$ cat config.mk
export PLATFORM = asap7
export DESIGN_NAME = clk_switch_ctrl_flat
export DESIGN_NICKNAME = d
export VERILOG_FILES = /design/src/rtl/clk_switch_ctrl_pkg.sv /design/src/rtl/clk_switch_ctrl_if.sv /design/src/rtl/clk_switch_ctrl_sync_ff.sv /design/src/rtl/clk_switch_ctrl.sv /design/src/flat_wrapper.sv
export SDC_FILE = /design/constraint.sdc
export NUM_CORES = 1
export LEC_CHECK = 0
export BUFFER_PORTS_ARGS = -buffer_cell BUFx2_ASAP7_75t_R
export CAP_MARGIN = 25
export CELL_PAD_IN_SITES_DETAIL_PLACEMENT = 0
export CELL_PAD_IN_SITES_GLOBAL_PLACEMENT = 2
export CORE_AREA = 2.5 2.5 10.5 10
export CORNER = WC
export CTS_CLUSTER_SIZE = 30
export DETAILED_ROUTE_END_ITERATION = 8
export DIE_AREA = 0 0 13 12.5
export PLACE_DENSITY = 0.77
export SETUP_SLACK_MARGIN = 2.0
export SYNTH_ARGS = -nofsm -noshare
export SYNTH_HDL_FRONTEND = slang
export SYNTH_SLANG_ARGS = --single-unit
$ cat constraint.sdc
# times in ps, capacitances in fF
create_clock -name i_clk -period 460 [get_ports i_clk]
set_clock_uncertainty 5 [all_clocks]
set_input_delay 46 -clock i_clk [delete_from_list [all_inputs] [get_ports i_clk]]
set_output_delay 46 -clock i_clk [all_outputs]
set_load 2 [all_outputs]
$ cat src/rtl/clk_switch_ctrl_pkg.sv
// -----------------------------------------------------------------------------
// clk_sw_pkg
// Shared types and constants for the clock-switch request controller.
//   state_t : controller FSM states
//   SEL_A   : sel encoding that selects clk_a (matches the switch's sel input)
//   SEL_B   : sel encoding that selects clk_b
//   max_u() : small helper used for derived widths
// -----------------------------------------------------------------------------
package clk_sw_pkg;

    typedef enum logic [1:0] {
        IDLE     = 2'd0,
        WAIT_OFF = 2'd1,
        WAIT_ON  = 2'd2,
        SETTLE   = 2'd3
    } state_t;

    localparam logic SEL_A = 1'b1;
    localparam logic SEL_B = 1'b0;

    function automatic int unsigned max_u(input int unsigned a, input int unsigned b);
        return (a > b) ? a : b;
    endfunction

endpackage

$ cat src/rtl/clk_switch_ctrl_if.sv
// -----------------------------------------------------------------------------
// clk_switch_ctrl_if
// Bundles the request handshake, the switch sel/enable-status path and the
// status outputs of the clock-switch controller.
//   req_valid / req_sel / req_ready : select request handshake
//   sel                             : drives the switch sel input
//   en_a_async / en_b_async         : switch per-clock enable flop outputs
//   busy / done / cur_sel / err     : controller status
//   err_clr                         : clears the sticky err flag
// Modports:
//   master : requester side (CSR/power manager plus the switch itself)
//   slave  : the controller
// -----------------------------------------------------------------------------
interface clk_switch_ctrl_if;

    logic req_valid;
    logic req_sel;
    logic req_ready;
    logic sel;
    logic en_a_async;
    logic en_b_async;
    logic busy;
    logic done;
    logic cur_sel;
    logic err;
    logic err_clr;

    modport master (
        output req_valid, req_sel, en_a_async, en_b_async, err_clr,
        input  req_ready, sel, busy, done, cur_sel, err
    );

    modport slave (
        input  req_valid, req_sel, en_a_async, en_b_async, err_clr,
        output req_ready, sel, busy, done, cur_sel, err
    );

endinterface

$ cat src/rtl/clk_switch_ctrl_sync_ff.sv
// -----------------------------------------------------------------------------
// sync_ff
// Multi-flop synchronizer for a single asynchronous level into the i_clk
// domain. All stages reset asynchronously to RST_VAL.
//   i_clk : destination clock
//   i_rst : asynchronous reset, active-high
//   i_d   : asynchronous input level
//   o_q   : synchronized output (last stage)
// -----------------------------------------------------------------------------
module sync_ff #(
    parameter int   STAGES  = 2,
    parameter logic RST_VAL = 1'b0
) (
    input  logic i_clk,
    input  logic i_rst,
    input  logic i_d,
    output logic o_q
);

    logic [STAGES-1:0] r_sync;

    // Stage 0 samples the asynchronous input; later stages resolve metastability.
    always_ff @(posedge i_clk or posedge i_rst) begin
        if (i_rst) begin
            r_sync <= {STAGES{RST_VAL}};
        end else begin
            r_sync <= {r_sync[STAGES-2:0], i_d};
        end
    end

    assign o_q = r_sync[STAGES-1];

endmodule

$ cat src/rtl/clk_switch_ctrl.sv
// -----------------------------------------------------------------------------
// clk_switch_ctrl
// Request-side controller for a glitch-free clock switch. Accepts select
// requests, drives the switch sel input, watches the switch's synchronized
// per-clock enable status and reports completion only after the old clock is
// off, the new clock is on and a settle period has elapsed. A hand-over that
// does not finish within TIMEOUT_CYC cycles reverts sel and sets sticky err.
// Ports:
//   i_clk  : always-on control clock, independent of clk_a/clk_b
//   i_rst  : asynchronous reset, active-high
//   io_ctl : clk_switch_ctrl_if.slave (request handshake, sel, enable status,
//            busy/done/cur_sel/err status, err_clr)
// -----------------------------------------------------------------------------
module clk_switch_ctrl
    import clk_sw_pkg::*;
#(
    parameter int SYNC_STAGES = 2,
    parameter int SETTLE_CYC  = 4,
    parameter int TIMEOUT_CYC = 1024,
    parameter int CNT_W       = $clog2(TIMEOUT_CYC + 1)
) (
    input  logic              i_clk,
    input  logic              i_rst,
    clk_switch_ctrl_if.slave  io_ctl
);

    // The shared counter must also hold the settle count.
    localparam int SETTLE_W = $clog2(SETTLE_CYC + 1);
    localparam int W        = int'(max_u(CNT_W, SETTLE_W));

    localparam logic [W:0] TMO_LIM    = (W+1)'(TIMEOUT_CYC);
    localparam logic [W:0] SETTLE_LIM = (W+1)'(SETTLE_CYC);

    // ------------------------------------------------------------------
    // Enable status synchronizers: index 1 = clk_a path, index 0 = clk_b
    // ------------------------------------------------------------------
    logic [1:0] w_en_async;
    logic [1:0] w_en_sync;

    assign w_en_async = {io_ctl.en_a_async, io_ctl.en_b_async};

    for (genvar gi = 0; gi < 2; gi++) begin : g_sync
        sync_ff #(
            .STAGES  (SYNC_STAGES),
            .RST_VAL (1'b0)
        ) u_sync (
            .i_clk (i_clk),
            .i_rst (i_rst),
            .i_d   (w_en_async[gi]),
            .o_q   (w_en_sync[gi])
        );
    end

    logic w_en_a;
    logic w_en_b;
    assign w_en_a = w_en_sync[1];
    assign w_en_b = w_en_sync[0];

    // ------------------------------------------------------------------
    // State
    // ------------------------------------------------------------------
    state_t         r_state;
    state_t         w_state_next;
    logic           r_sel;
    logic           w_sel_next;
    logic           r_cur_sel;
    logic           w_cur_sel_next;
    logic [W-1:0]   r_cnt;
    logic [W-1:0]   w_cnt_next;
    logic           r_done;
    logic           w_done_next;
    logic           r_err;
    logic           w_err_next;

    logic           w_req_ready;
    logic           w_accept;
    logic           w_en_old;
    logic           w_en_new;
    logic [W:0]     w_cnt_inc;
    logic           w_tmo_hit;
    logic           w_settle_end;
    logic           w_err_set;

    // Ready is forced low while reset is held, not just after the first edge.
    assign w_req_ready = (r_state == IDLE) && !i_rst;
    assign w_accept    = io_ctl.req_valid && w_req_ready;

    // Old/new path are relative to the sel currently driven to the switch.
    assign w_en_old = (r_sel == SEL_A) ? w_en_b : w_en_a;
    assign w_en_new = (r_sel == SEL_A) ? w_en_a : w_en_b;

    // One extra bit so the compare sees the value the counter would reach.
    assign w_cnt_inc    = {1'b0, r_cnt} + (W+1)'(1);
    assign w_tmo_hit    = (w_cnt_inc >= TMO_LIM);
    // With SETTLE_CYC = 0 this is true on the first SETTLE cycle.
    assign w_settle_end = (w_cnt_inc >= SETTLE_LIM);

    always_ff @(posedge i_clk or posedge i_rst) begin
        if (i_rst) begin
            r_state   <= IDLE;
            r_sel     <= SEL_A;
            r_cur_sel <= SEL_A;
            r_cnt     <= '0;
            r_done    <= 1'b0;
            r_err     <= 1'b0;
        end else begin
            r_state   <= w_state_next;
            r_sel     <= w_sel_next;
            r_cur_sel <= w_cur_sel_next;
            r_cnt     <= w_cnt_next;
            r_done    <= w_done_next;
            r_err     <= w_err_next;
        end
    end

    always_comb begin
        w_state_next   = r_state;
        w_sel_next     = r_sel;
        w_cur_sel_next = r_cur_sel;
        w_cnt_next     = r_cnt;
        w_done_next    = 1'b0;
        w_err_set      = 1'b0;

        unique case (r_state)
            IDLE: begin
                if (w_accept) begin
                    if (io_ctl.req_sel == r_cur_sel) begin
                        // Already on the requested source: just acknowledge.
                        w_done_next = 1'b1;
                    end else begin
                        w_sel_next   = io_ctl.req_sel;
                        w_cnt_next   = '0;
                        w_state_next = WAIT_OFF;
                    end
                end
            end

            WAIT_OFF: begin
                w_cnt_next = w_cnt_inc[W-1:0];
                // Timeout wins over leaving WAIT_OFF so the total budget
                // from the sel change is never exceeded.
                if (w_tmo_hit) begin
                    w_err_set      = 1'b1;
                    w_sel_next     = r_cur_sel;
                    w_state_next   = IDLE;
                end else if (!w_en_old) begin
                    w_state_next = WAIT_ON;
                end
            end

            WAIT_ON: begin
                // Seeing the new clock on at the deadline still counts as success.
                if (w_en_new) begin
                    w_cnt_next   = '0;
                    w_state_next = SETTLE;
                end else if (w_tmo_hit) begin
                    w_err_set    = 1'b1;
                    w_sel_next   = r_cur_sel;
                    w_state_next = IDLE;
                end else begin
                    w_cnt_next = w_cnt_inc[W-1:0];
                end
            end

            SETTLE: begin
                if (w_settle_end) begin
                    w_cur_sel_next = r_sel;
                    w_done_next    = 1'b1;
                    w_state_next   = IDLE;
                end else begin
                    w_cnt_next = w_cnt_inc[W-1:0];
                end
            end

            default: begin
                w_state_next = IDLE;
            end
        endcase

        // Clear has priority over a timeout in the same cycle.
        w_err_next = io_ctl.err_clr ? 1'b0 : (r_err | w_err_set);
    end

    // The switch keeps the new enable high once it has handed over; a drop
    // here means the switch misbehaved, which the controller does not recheck.
    a_settle_en_stable: assert property (
        @(posedge i_clk) disable iff (i_rst)
        (r_state == SETTLE) |-> w_en_new
    );

    assign io_ctl.req_ready = w_req_ready;
    assign io_ctl.sel       = r_sel;
    assign io_ctl.busy      = (r_state != IDLE);
    assign io_ctl.done      = r_done;
    assign io_ctl.cur_sel   = r_cur_sel;
    assign io_ctl.err       = r_err;

endmodule

$ cat src/flat_wrapper.sv
// flat-port wrapper written by rule: the top's interface ports become plain ports
module clk_switch_ctrl_flat import clk_sw_pkg::*;
#(
    parameter int SYNC_STAGES = 2,
    parameter int SETTLE_CYC  = 4,
    parameter int TIMEOUT_CYC = 1024,
    parameter int CNT_W       = $clog2(TIMEOUT_CYC + 1)
)
  (i_clk, i_rst, io_ctl_req_valid, io_ctl_req_sel, io_ctl_en_a_async, io_ctl_en_b_async, io_ctl_err_clr, io_ctl_req_ready, io_ctl_sel, io_ctl_busy, io_ctl_done, io_ctl_cur_sel, io_ctl_err);
  clk_switch_ctrl_if io_ctl_i ();
  input  logic i_clk;
  input  logic i_rst;
  input wire logic [$bits(io_ctl_i.req_valid)-1:0] io_ctl_req_valid;
  input wire logic [$bits(io_ctl_i.req_sel)-1:0] io_ctl_req_sel;
  input wire logic [$bits(io_ctl_i.en_a_async)-1:0] io_ctl_en_a_async;
  input wire logic [$bits(io_ctl_i.en_b_async)-1:0] io_ctl_en_b_async;
  input wire logic [$bits(io_ctl_i.err_clr)-1:0] io_ctl_err_clr;
  output wire logic [$bits(io_ctl_i.req_ready)-1:0] io_ctl_req_ready;
  output wire logic [$bits(io_ctl_i.sel)-1:0] io_ctl_sel;
  output wire logic [$bits(io_ctl_i.busy)-1:0] io_ctl_busy;
  output wire logic [$bits(io_ctl_i.done)-1:0] io_ctl_done;
  output wire logic [$bits(io_ctl_i.cur_sel)-1:0] io_ctl_cur_sel;
  output wire logic [$bits(io_ctl_i.err)-1:0] io_ctl_err;
  assign io_ctl_i.req_valid = io_ctl_req_valid;
  assign io_ctl_i.req_sel = io_ctl_req_sel;
  assign io_ctl_i.en_a_async = io_ctl_en_a_async;
  assign io_ctl_i.en_b_async = io_ctl_en_b_async;
  assign io_ctl_i.err_clr = io_ctl_err_clr;
  assign io_ctl_req_ready = io_ctl_i.req_ready;
  assign io_ctl_sel = io_ctl_i.sel;
  assign io_ctl_busy = io_ctl_i.busy;
  assign io_ctl_done = io_ctl_i.done;
  assign io_ctl_cur_sel = io_ctl_i.cur_sel;
  assign io_ctl_err = io_ctl_i.err;
  clk_switch_ctrl #(.SYNC_STAGES(SYNC_STAGES), .SETTLE_CYC(SETTLE_CYC), .TIMEOUT_CYC(TIMEOUT_CYC), .CNT_W(CNT_W)) u_core (.i_clk(i_clk), .i_rst(i_rst), .io_ctl(io_ctl_i));
endmodule
==> impl_metrics.yaml, run 1 <==
timing:
  post-route-period-util_pct: 96.7
  drv_slew: 0
  max_freq_ghz: 2.25
  rsz0062_at_grt: "false"
  finalHoldViolCount: 0
  setup_viol_count_final: 0
  fin_crit_ps: 445
  maxSlewHeadroom_pct: 54.0
  tns_ps: 0
  tightest_slew_ps: 147
global_route:
  grt_util_all_layers_pct: 2.91
  grt_pass1_vias: 1358
  grt_max_degree: 22
  grt_pass1_wl_um: 620
  globalRoute.totalOverflow: 0
cells_and_area:
  final_cell_mix: "BUFx2, DFFASRHQNx1, TIEHIx1"
  final_common_cell: "BUFx2"
  finalCoreUtilization_pct: 41.8
  antenna_cells: 0
  final_cells: 248
  drive_gt1_share_pct: 35.6
  area_delta_synth_final_pct: 23.3
  postLayoutCellArea_um2: 24.2
  nFillCells: 304
  fin_nets: 202
critical_path:
  cp-end-kind: "flop"
  worst-setup-path-type: "flop to flop"
  critPathArrivalTime_ps: 493
  required_ps: 509
  cp_max_fo: 9
  start_kind: "flop"
run_status:
  outcome: "finished clean"
synth:
  ys_seq_elements: 21
  ys_seq_area_share_pct: 40.6
  synth_area_leaders: "DFFASRHQNx1, AO21x1, INVx1"
  yosysWarningCount: 1
  async_reset_ff_share_pct: 100
  synth_top_area_share_pct: 40.6
  ys.flop_type: "DFFASRHQNx1"
  synth.avg_cell_area_um2: 0.139
  yosysTopAreaCell: "DFFASRHQNx1"
  ys_types: 36
  syn_inst: 141
  syn_area_um2: 19.6
routing:
  wl_per_cell_um: 1.50
  routed_wl_um: 371
  via_count: 1394
  drtAntennaViolNets: 0
  drcViolationCount: 0
  drtIter0Drc: 38
  drt-pass1-iter-count: 2
  dr_wl_m3_um: 189
  dr_wl_m4_um: 26
  wl_m2_um: 148
  routed_via_density: 5.62
floorplan:
  dieArea_um2: 163
  initial_core_util_pct: 33.9
  ioPinCount: 13
  fp.dieW_um: 13
  core.rowCount: 27
  die_h_um: 12.5
  coreArea_um2: 57.9
cts:
  numCtsBuffers: 3
  cts_buffer_depth: 2
  clkLatencyLatePin_ps: 72
  cts_tree: "built"
  root_buffer: "BUFx2"
  clkSinkCount: 21
  cts_max_level: 1
  path_clk_slew_ps: 61
placement:
  dp_hpwl_um: 289
  place_congestion: 0.516
  placed_area_um2: 23.2
  place.port_buffers: 12
  place_inst: 235
power_and_ir_drop:
  max-vdd-ir-drop_mv: 2.02
  pwr-share-seq_pct: 25.7
  power_switching_share_pct: 45.5
  pwr_density_cell_mw_per_mm2: 8320
  p_leak_nw: 235
  p_total_mw: 0.201
  p_int_mw: 0.109
  power.switching_mw: 0.0915
  p_clk_share_pct: 10.1
  p_comb_share_pct: 64.2
hold_path:
  hold_path_class: "primary input to flop"
run:
  cap_violations: 0
[repair_timing]
item                                    in CTS  in global routing
setup buffers                                1                  1
hold endpoints to repair                     4                  0
hold buffers                                 7                  0
endpoints found under the setup margin       1                  5
resized for setup                            0                  1
[power by group through the flow]
stage | logic [mW] | clock network [mW] | registers, mW
finish | 0.129 | 0.0203 | 0.0518
detailed placement | 0.126 | 0 | 0.0535
global route | 0.136 | 0.0224 | 0.0525
global placement | 0.125 | 0 | 0.0532
floorplan | 0.115 | 0 | 0.0519
CTS | 0.129 | 0.0208 | 0.0521
[stage by stage]
stage	setup slack, ps	hold slack (ps)
after floorplan	-27.8	22.1
after global placement	20.1	48.1
after detailed placement	14.9	48.0
after CTS	14.7	4.36
after global routing	4.95	0.418
final	15.3	6.82
[flip-flops by register name, summed over array words and instances (netlist names)]
name                         flops
u_core.io_ctl.sel                1
u_core.r_cnt                    11
u_core.io_ctl.cur_sel            1
u_core.io_ctl.err                1
u_core.r_state                   2
u_core.g_sync.u_sync.r_sync      4
u_core.io_ctl.done               1
[layout make-up]
class                           instances  area (um^2)  area share (%)
Multi-Input combinational cell         92         9.93            41.0
Sequential cell                        21         7.96            32.9
Timing Repair Buffer                   35         2.57            10.6
Tap cell                               54         1.57            6.51
Inverter                               21        0.933            3.86
Tie cell                               21        0.919            3.80
Clock buffer                            3        0.219           0.904
Clock inverter                          1       0.0875           0.362
[cell usage after synthesis (2+ instances only)]
master,number
AND4x2,2
AND3x1,4
AND4x1,6
NAND2x1,9
OR3x1,6
OAI22x1,2
OR2x2,3
AOI211x1,3
OA31x2,2
NAND2x2,2
AO21x2,2
OA21x2,6
OAI21x1,5
BUFx6f,2
AND2x2,4
INVx1,20
DFFASRHQNx1,21
AO21x1,15
NOR2x1,7
AOI21x1,4
[routing by layer]
layer  global-route usage [%]  vias to the layer above  share of wire (%)
M1                          -                      565                  -
M4                      0.819                        8                7.0
M6                          0                        0                  0
M5                      0.638                        0                1.6
M3                       6.14                       60                 51
M7                          0                        -                  0
M2                       6.36                      761                 40
[cells by family after synthesis]
kind of cell              after synthesis  synth area share (%)
AOI/OAI and AO/OA                      42                  25.0
buffers and inverters                  27                  8.99
DFF                                    21                  40.6
xor gates and xnor gates                2                  1.63
and+or+nand+nor                        48                  23.6
other                                   1                 0.223
[critical path, cell delays in order, from the launching register on]
cell         delay [ps]
DFFASRHQNx1         120
OR5x1                85
BUFx3                48
OR4x2                75
NAND2x1              19
AND4x1               48
AO21x1               25
[final timing paths]
| kind | to | start | slack (ps) | cells past startpoint |
|---|---|---|---|---|
| min reg2reg | u_core.g_sync[0].u_sync.r_sync[1] | u_core.g_sync[0].u_sync.r_sync[0] | 61 | 1 |
| min in group asynchronous | u_core.io_ctl.done | i_rst | 62 | 4 |
| max in group asynchronous | u_core.io_ctl.sel | i_rst | 300 | 4 |
| max | u_core.r_cnt[9] | u_core.r_cnt[1] | 15 | 6 |
| max reg2reg | u_core.r_cnt[9] | u_core.r_cnt[1] | 15 | 6 |
| min | u_core.io_ctl.done | io_ctl_req_valid | 7 | 4 |
Power figures use the tool's default switching activity.
==> run 2, diff against run 1 <==
- CTS_BUF_LIST: unset -> BUFx4_ASAP7_75t_R BUFx8_ASAP7_75t_R
- RECOVER_POWER: unset -> 25
==> run 2 against run 1 <==
Against the previous run: first-iteration DRC count rose by 13%; largest power group unchanged; die area did not move; clock power up 20%; worst hold slack gained 2.2 ps; total power increased by 1.4%.
==> impl_metrics.yaml, run 2 (synthesized netlist as in run 1, its figures left out) <==
timing:
  holdWs_ps: 9.05
  setup_viol_count_final: 0
  maxSlewHeadroom_pct: 45.3
  post-route-period-util_pct: 96.3
  fin_ws_ps: 17.1
  drv_slew: 0
  rsz0062_at_grt: "false"
  finalHoldViolCount: 0
  tightest_slew_ps: 175
  fin_crit_ps: 443
  max_freq_ghz: 2.26
critical_path:
  reg2reg_to: "u_core.r_cnt[9]"
  crit_path_end: "u_core.r_cnt[9]"
  setup.worst_path.start: "u_core.r_cnt[1]"
  cp-end-kind: "flop"
  worst-setup-path-type: "flop to flop"
  critPathArrivalTime_ps: 492
  start_kind: "flop"
  rrSetupSlack_ps: 17
  rr_worst_depth: 6
  required_ps: 509
  r2r_start: "u_core.r_cnt[1]"
  cp_max_fo: 9
placement:
  place_ws_ps: 14.9
  placed_area_um2: 23.2
  place_inst: 235
  place_congestion: 0.516
  dp_hpwl_um: 289
  place.port_buffers: 12
hold_path:
  hold_path_class: "primary input to flop"
  whs_path_depth: 4
cts:
  cts_buffer_depth: 2
  path_clk_slew_ps: 38
  root_buffer: "BUFx4"
  cts_tree: "built"
  cts_max_level: 1
  numCtsBuffers: 3
  clkLatencyLatePin_ps: 76
  clkSinkCount: 21
cells_and_area:
  drive_gt1_share_pct: 34.7
  finalCoreUtilization_pct: 41.8
  biggestRegsByFlops: "u_core.r_cnt (11), u_core.g_sync.u_sync.r_sync (4), u_core.r_state (2)"
  final_common_cell: "BUFx2"
  postLayoutCellArea_um2: 24.2
  final-seq-area_um2: 7.96
  fin_nets: 201
  final_cell_mix: "BUFx2, DFFASRHQNx1, TIEHIx1"
  multi_input_area_um2: 9.91
  largest_reg_flops: 11
  area_delta_synth_final_pct: 23.3
  final_cells: 247
  top_register: "u_core.r_cnt"
  antenna_cells: 0
  nFillCells: 303
routing:
  wl_per_cell_um: 1.50
  drcViolationCount: 0
  drtAntennaViolNets: 0
  routed_wl_um: 371
  drt-pass1-iter-count: 2
  via_count: 1405
  routed_via_density: 5.69
  drtIter0Drc: 43
floorplan:
  fp.dieW_um: 13
  initial_core_util_pct: 33.9
  ioPinCount: 13
  dieArea_um2: 163
  coreArea_um2: 57.9
  die_h_um: 12.5
  core.rowCount: 27
global_route:
  grt_pass1_vias: 1351
  grt_util_all_layers_pct: 2.91
  grt_pass1_wl_um: 619
  globalRoute.totalOverflow: 0
  grt_max_degree: 22
run_status:
  outcome: "finished clean"
power_and_ir_drop:
  p_leak_nw: 236
  max-vdd-ir-drop_mv: 2.13
  pwr_density_cell_mw_per_mm2: 8440
run:
  cap_violations: 0
## run 2: worst min path at each step
stage                                  from                           endpoint  slack [ps]
after floorplan           io_ctl_en_b_async  u_core.g_sync[0].u_sync.r_sync[0]          22
after global placement    io_ctl_en_a_async  u_core.g_sync[1].u_sync.r_sync[0]          48
after detailed placement  io_ctl_en_a_async  u_core.g_sync[1].u_sync.r_sync[0]          48
after CTS                  io_ctl_req_valid                 u_core.io_ctl.done           9
after global routing      io_ctl_en_a_async  u_core.g_sync[1].u_sync.r_sync[0]           8
final                      io_ctl_req_valid                 u_core.io_ctl.done           9
## run 2: report_power, final
part           total, mW  internal, mW  switching (mW)  leakage [nW]
clock             0.0243        0.0101          0.0141          6.36
combinational      0.127        0.0590          0.0682           185
sequential        0.0524        0.0434         0.00895          44.9
total              0.204         0.113          0.0913           236
## run 2: through the flow
stage	power (mW)	setup TNS (ps)
after CTS	0.205	0
final	0.204	0
after floorplan	0.166	-180
after global placement	0.178	0
after global routing	0.214	0
after detailed placement	0.180	0
## run 2: critical path, cell delays in order, from the launching register on
cell	delay, ps
DFFASRHQNx1	113
OR5x1	85
BUFx3	48
OR4x2	75
NAND2x1	19
AND4x1	48
AO21x1	26
## run 2: final cells by class
type	count	share of cell area, %
tap	54	6.51
inverter	21	3.86
timing repair buffer	34	10.3
multi-input combinational	92	41.0
sequential	21	32.9
clock inverter	1	0.362
clock buffer	3	1.27
tie	21	3.80
## run 2: layer usage
layer	share of wire [%]	routed length (um)	track usage, %
M4	5.9	22	0.819
M3	51	190	6.12
M6	0	0	0
M7	0	0	0
M2	41	152	6.36
M5	1.6	6	0.638
## run 2: what timing repair did
action                     4_1_cts  5_1_grt
setup endpoints to repair        0        1
hold endpoints to repair         4        0
setup buffers                    0        1
gates resized for setup          0        0
hold buffers                     7        0
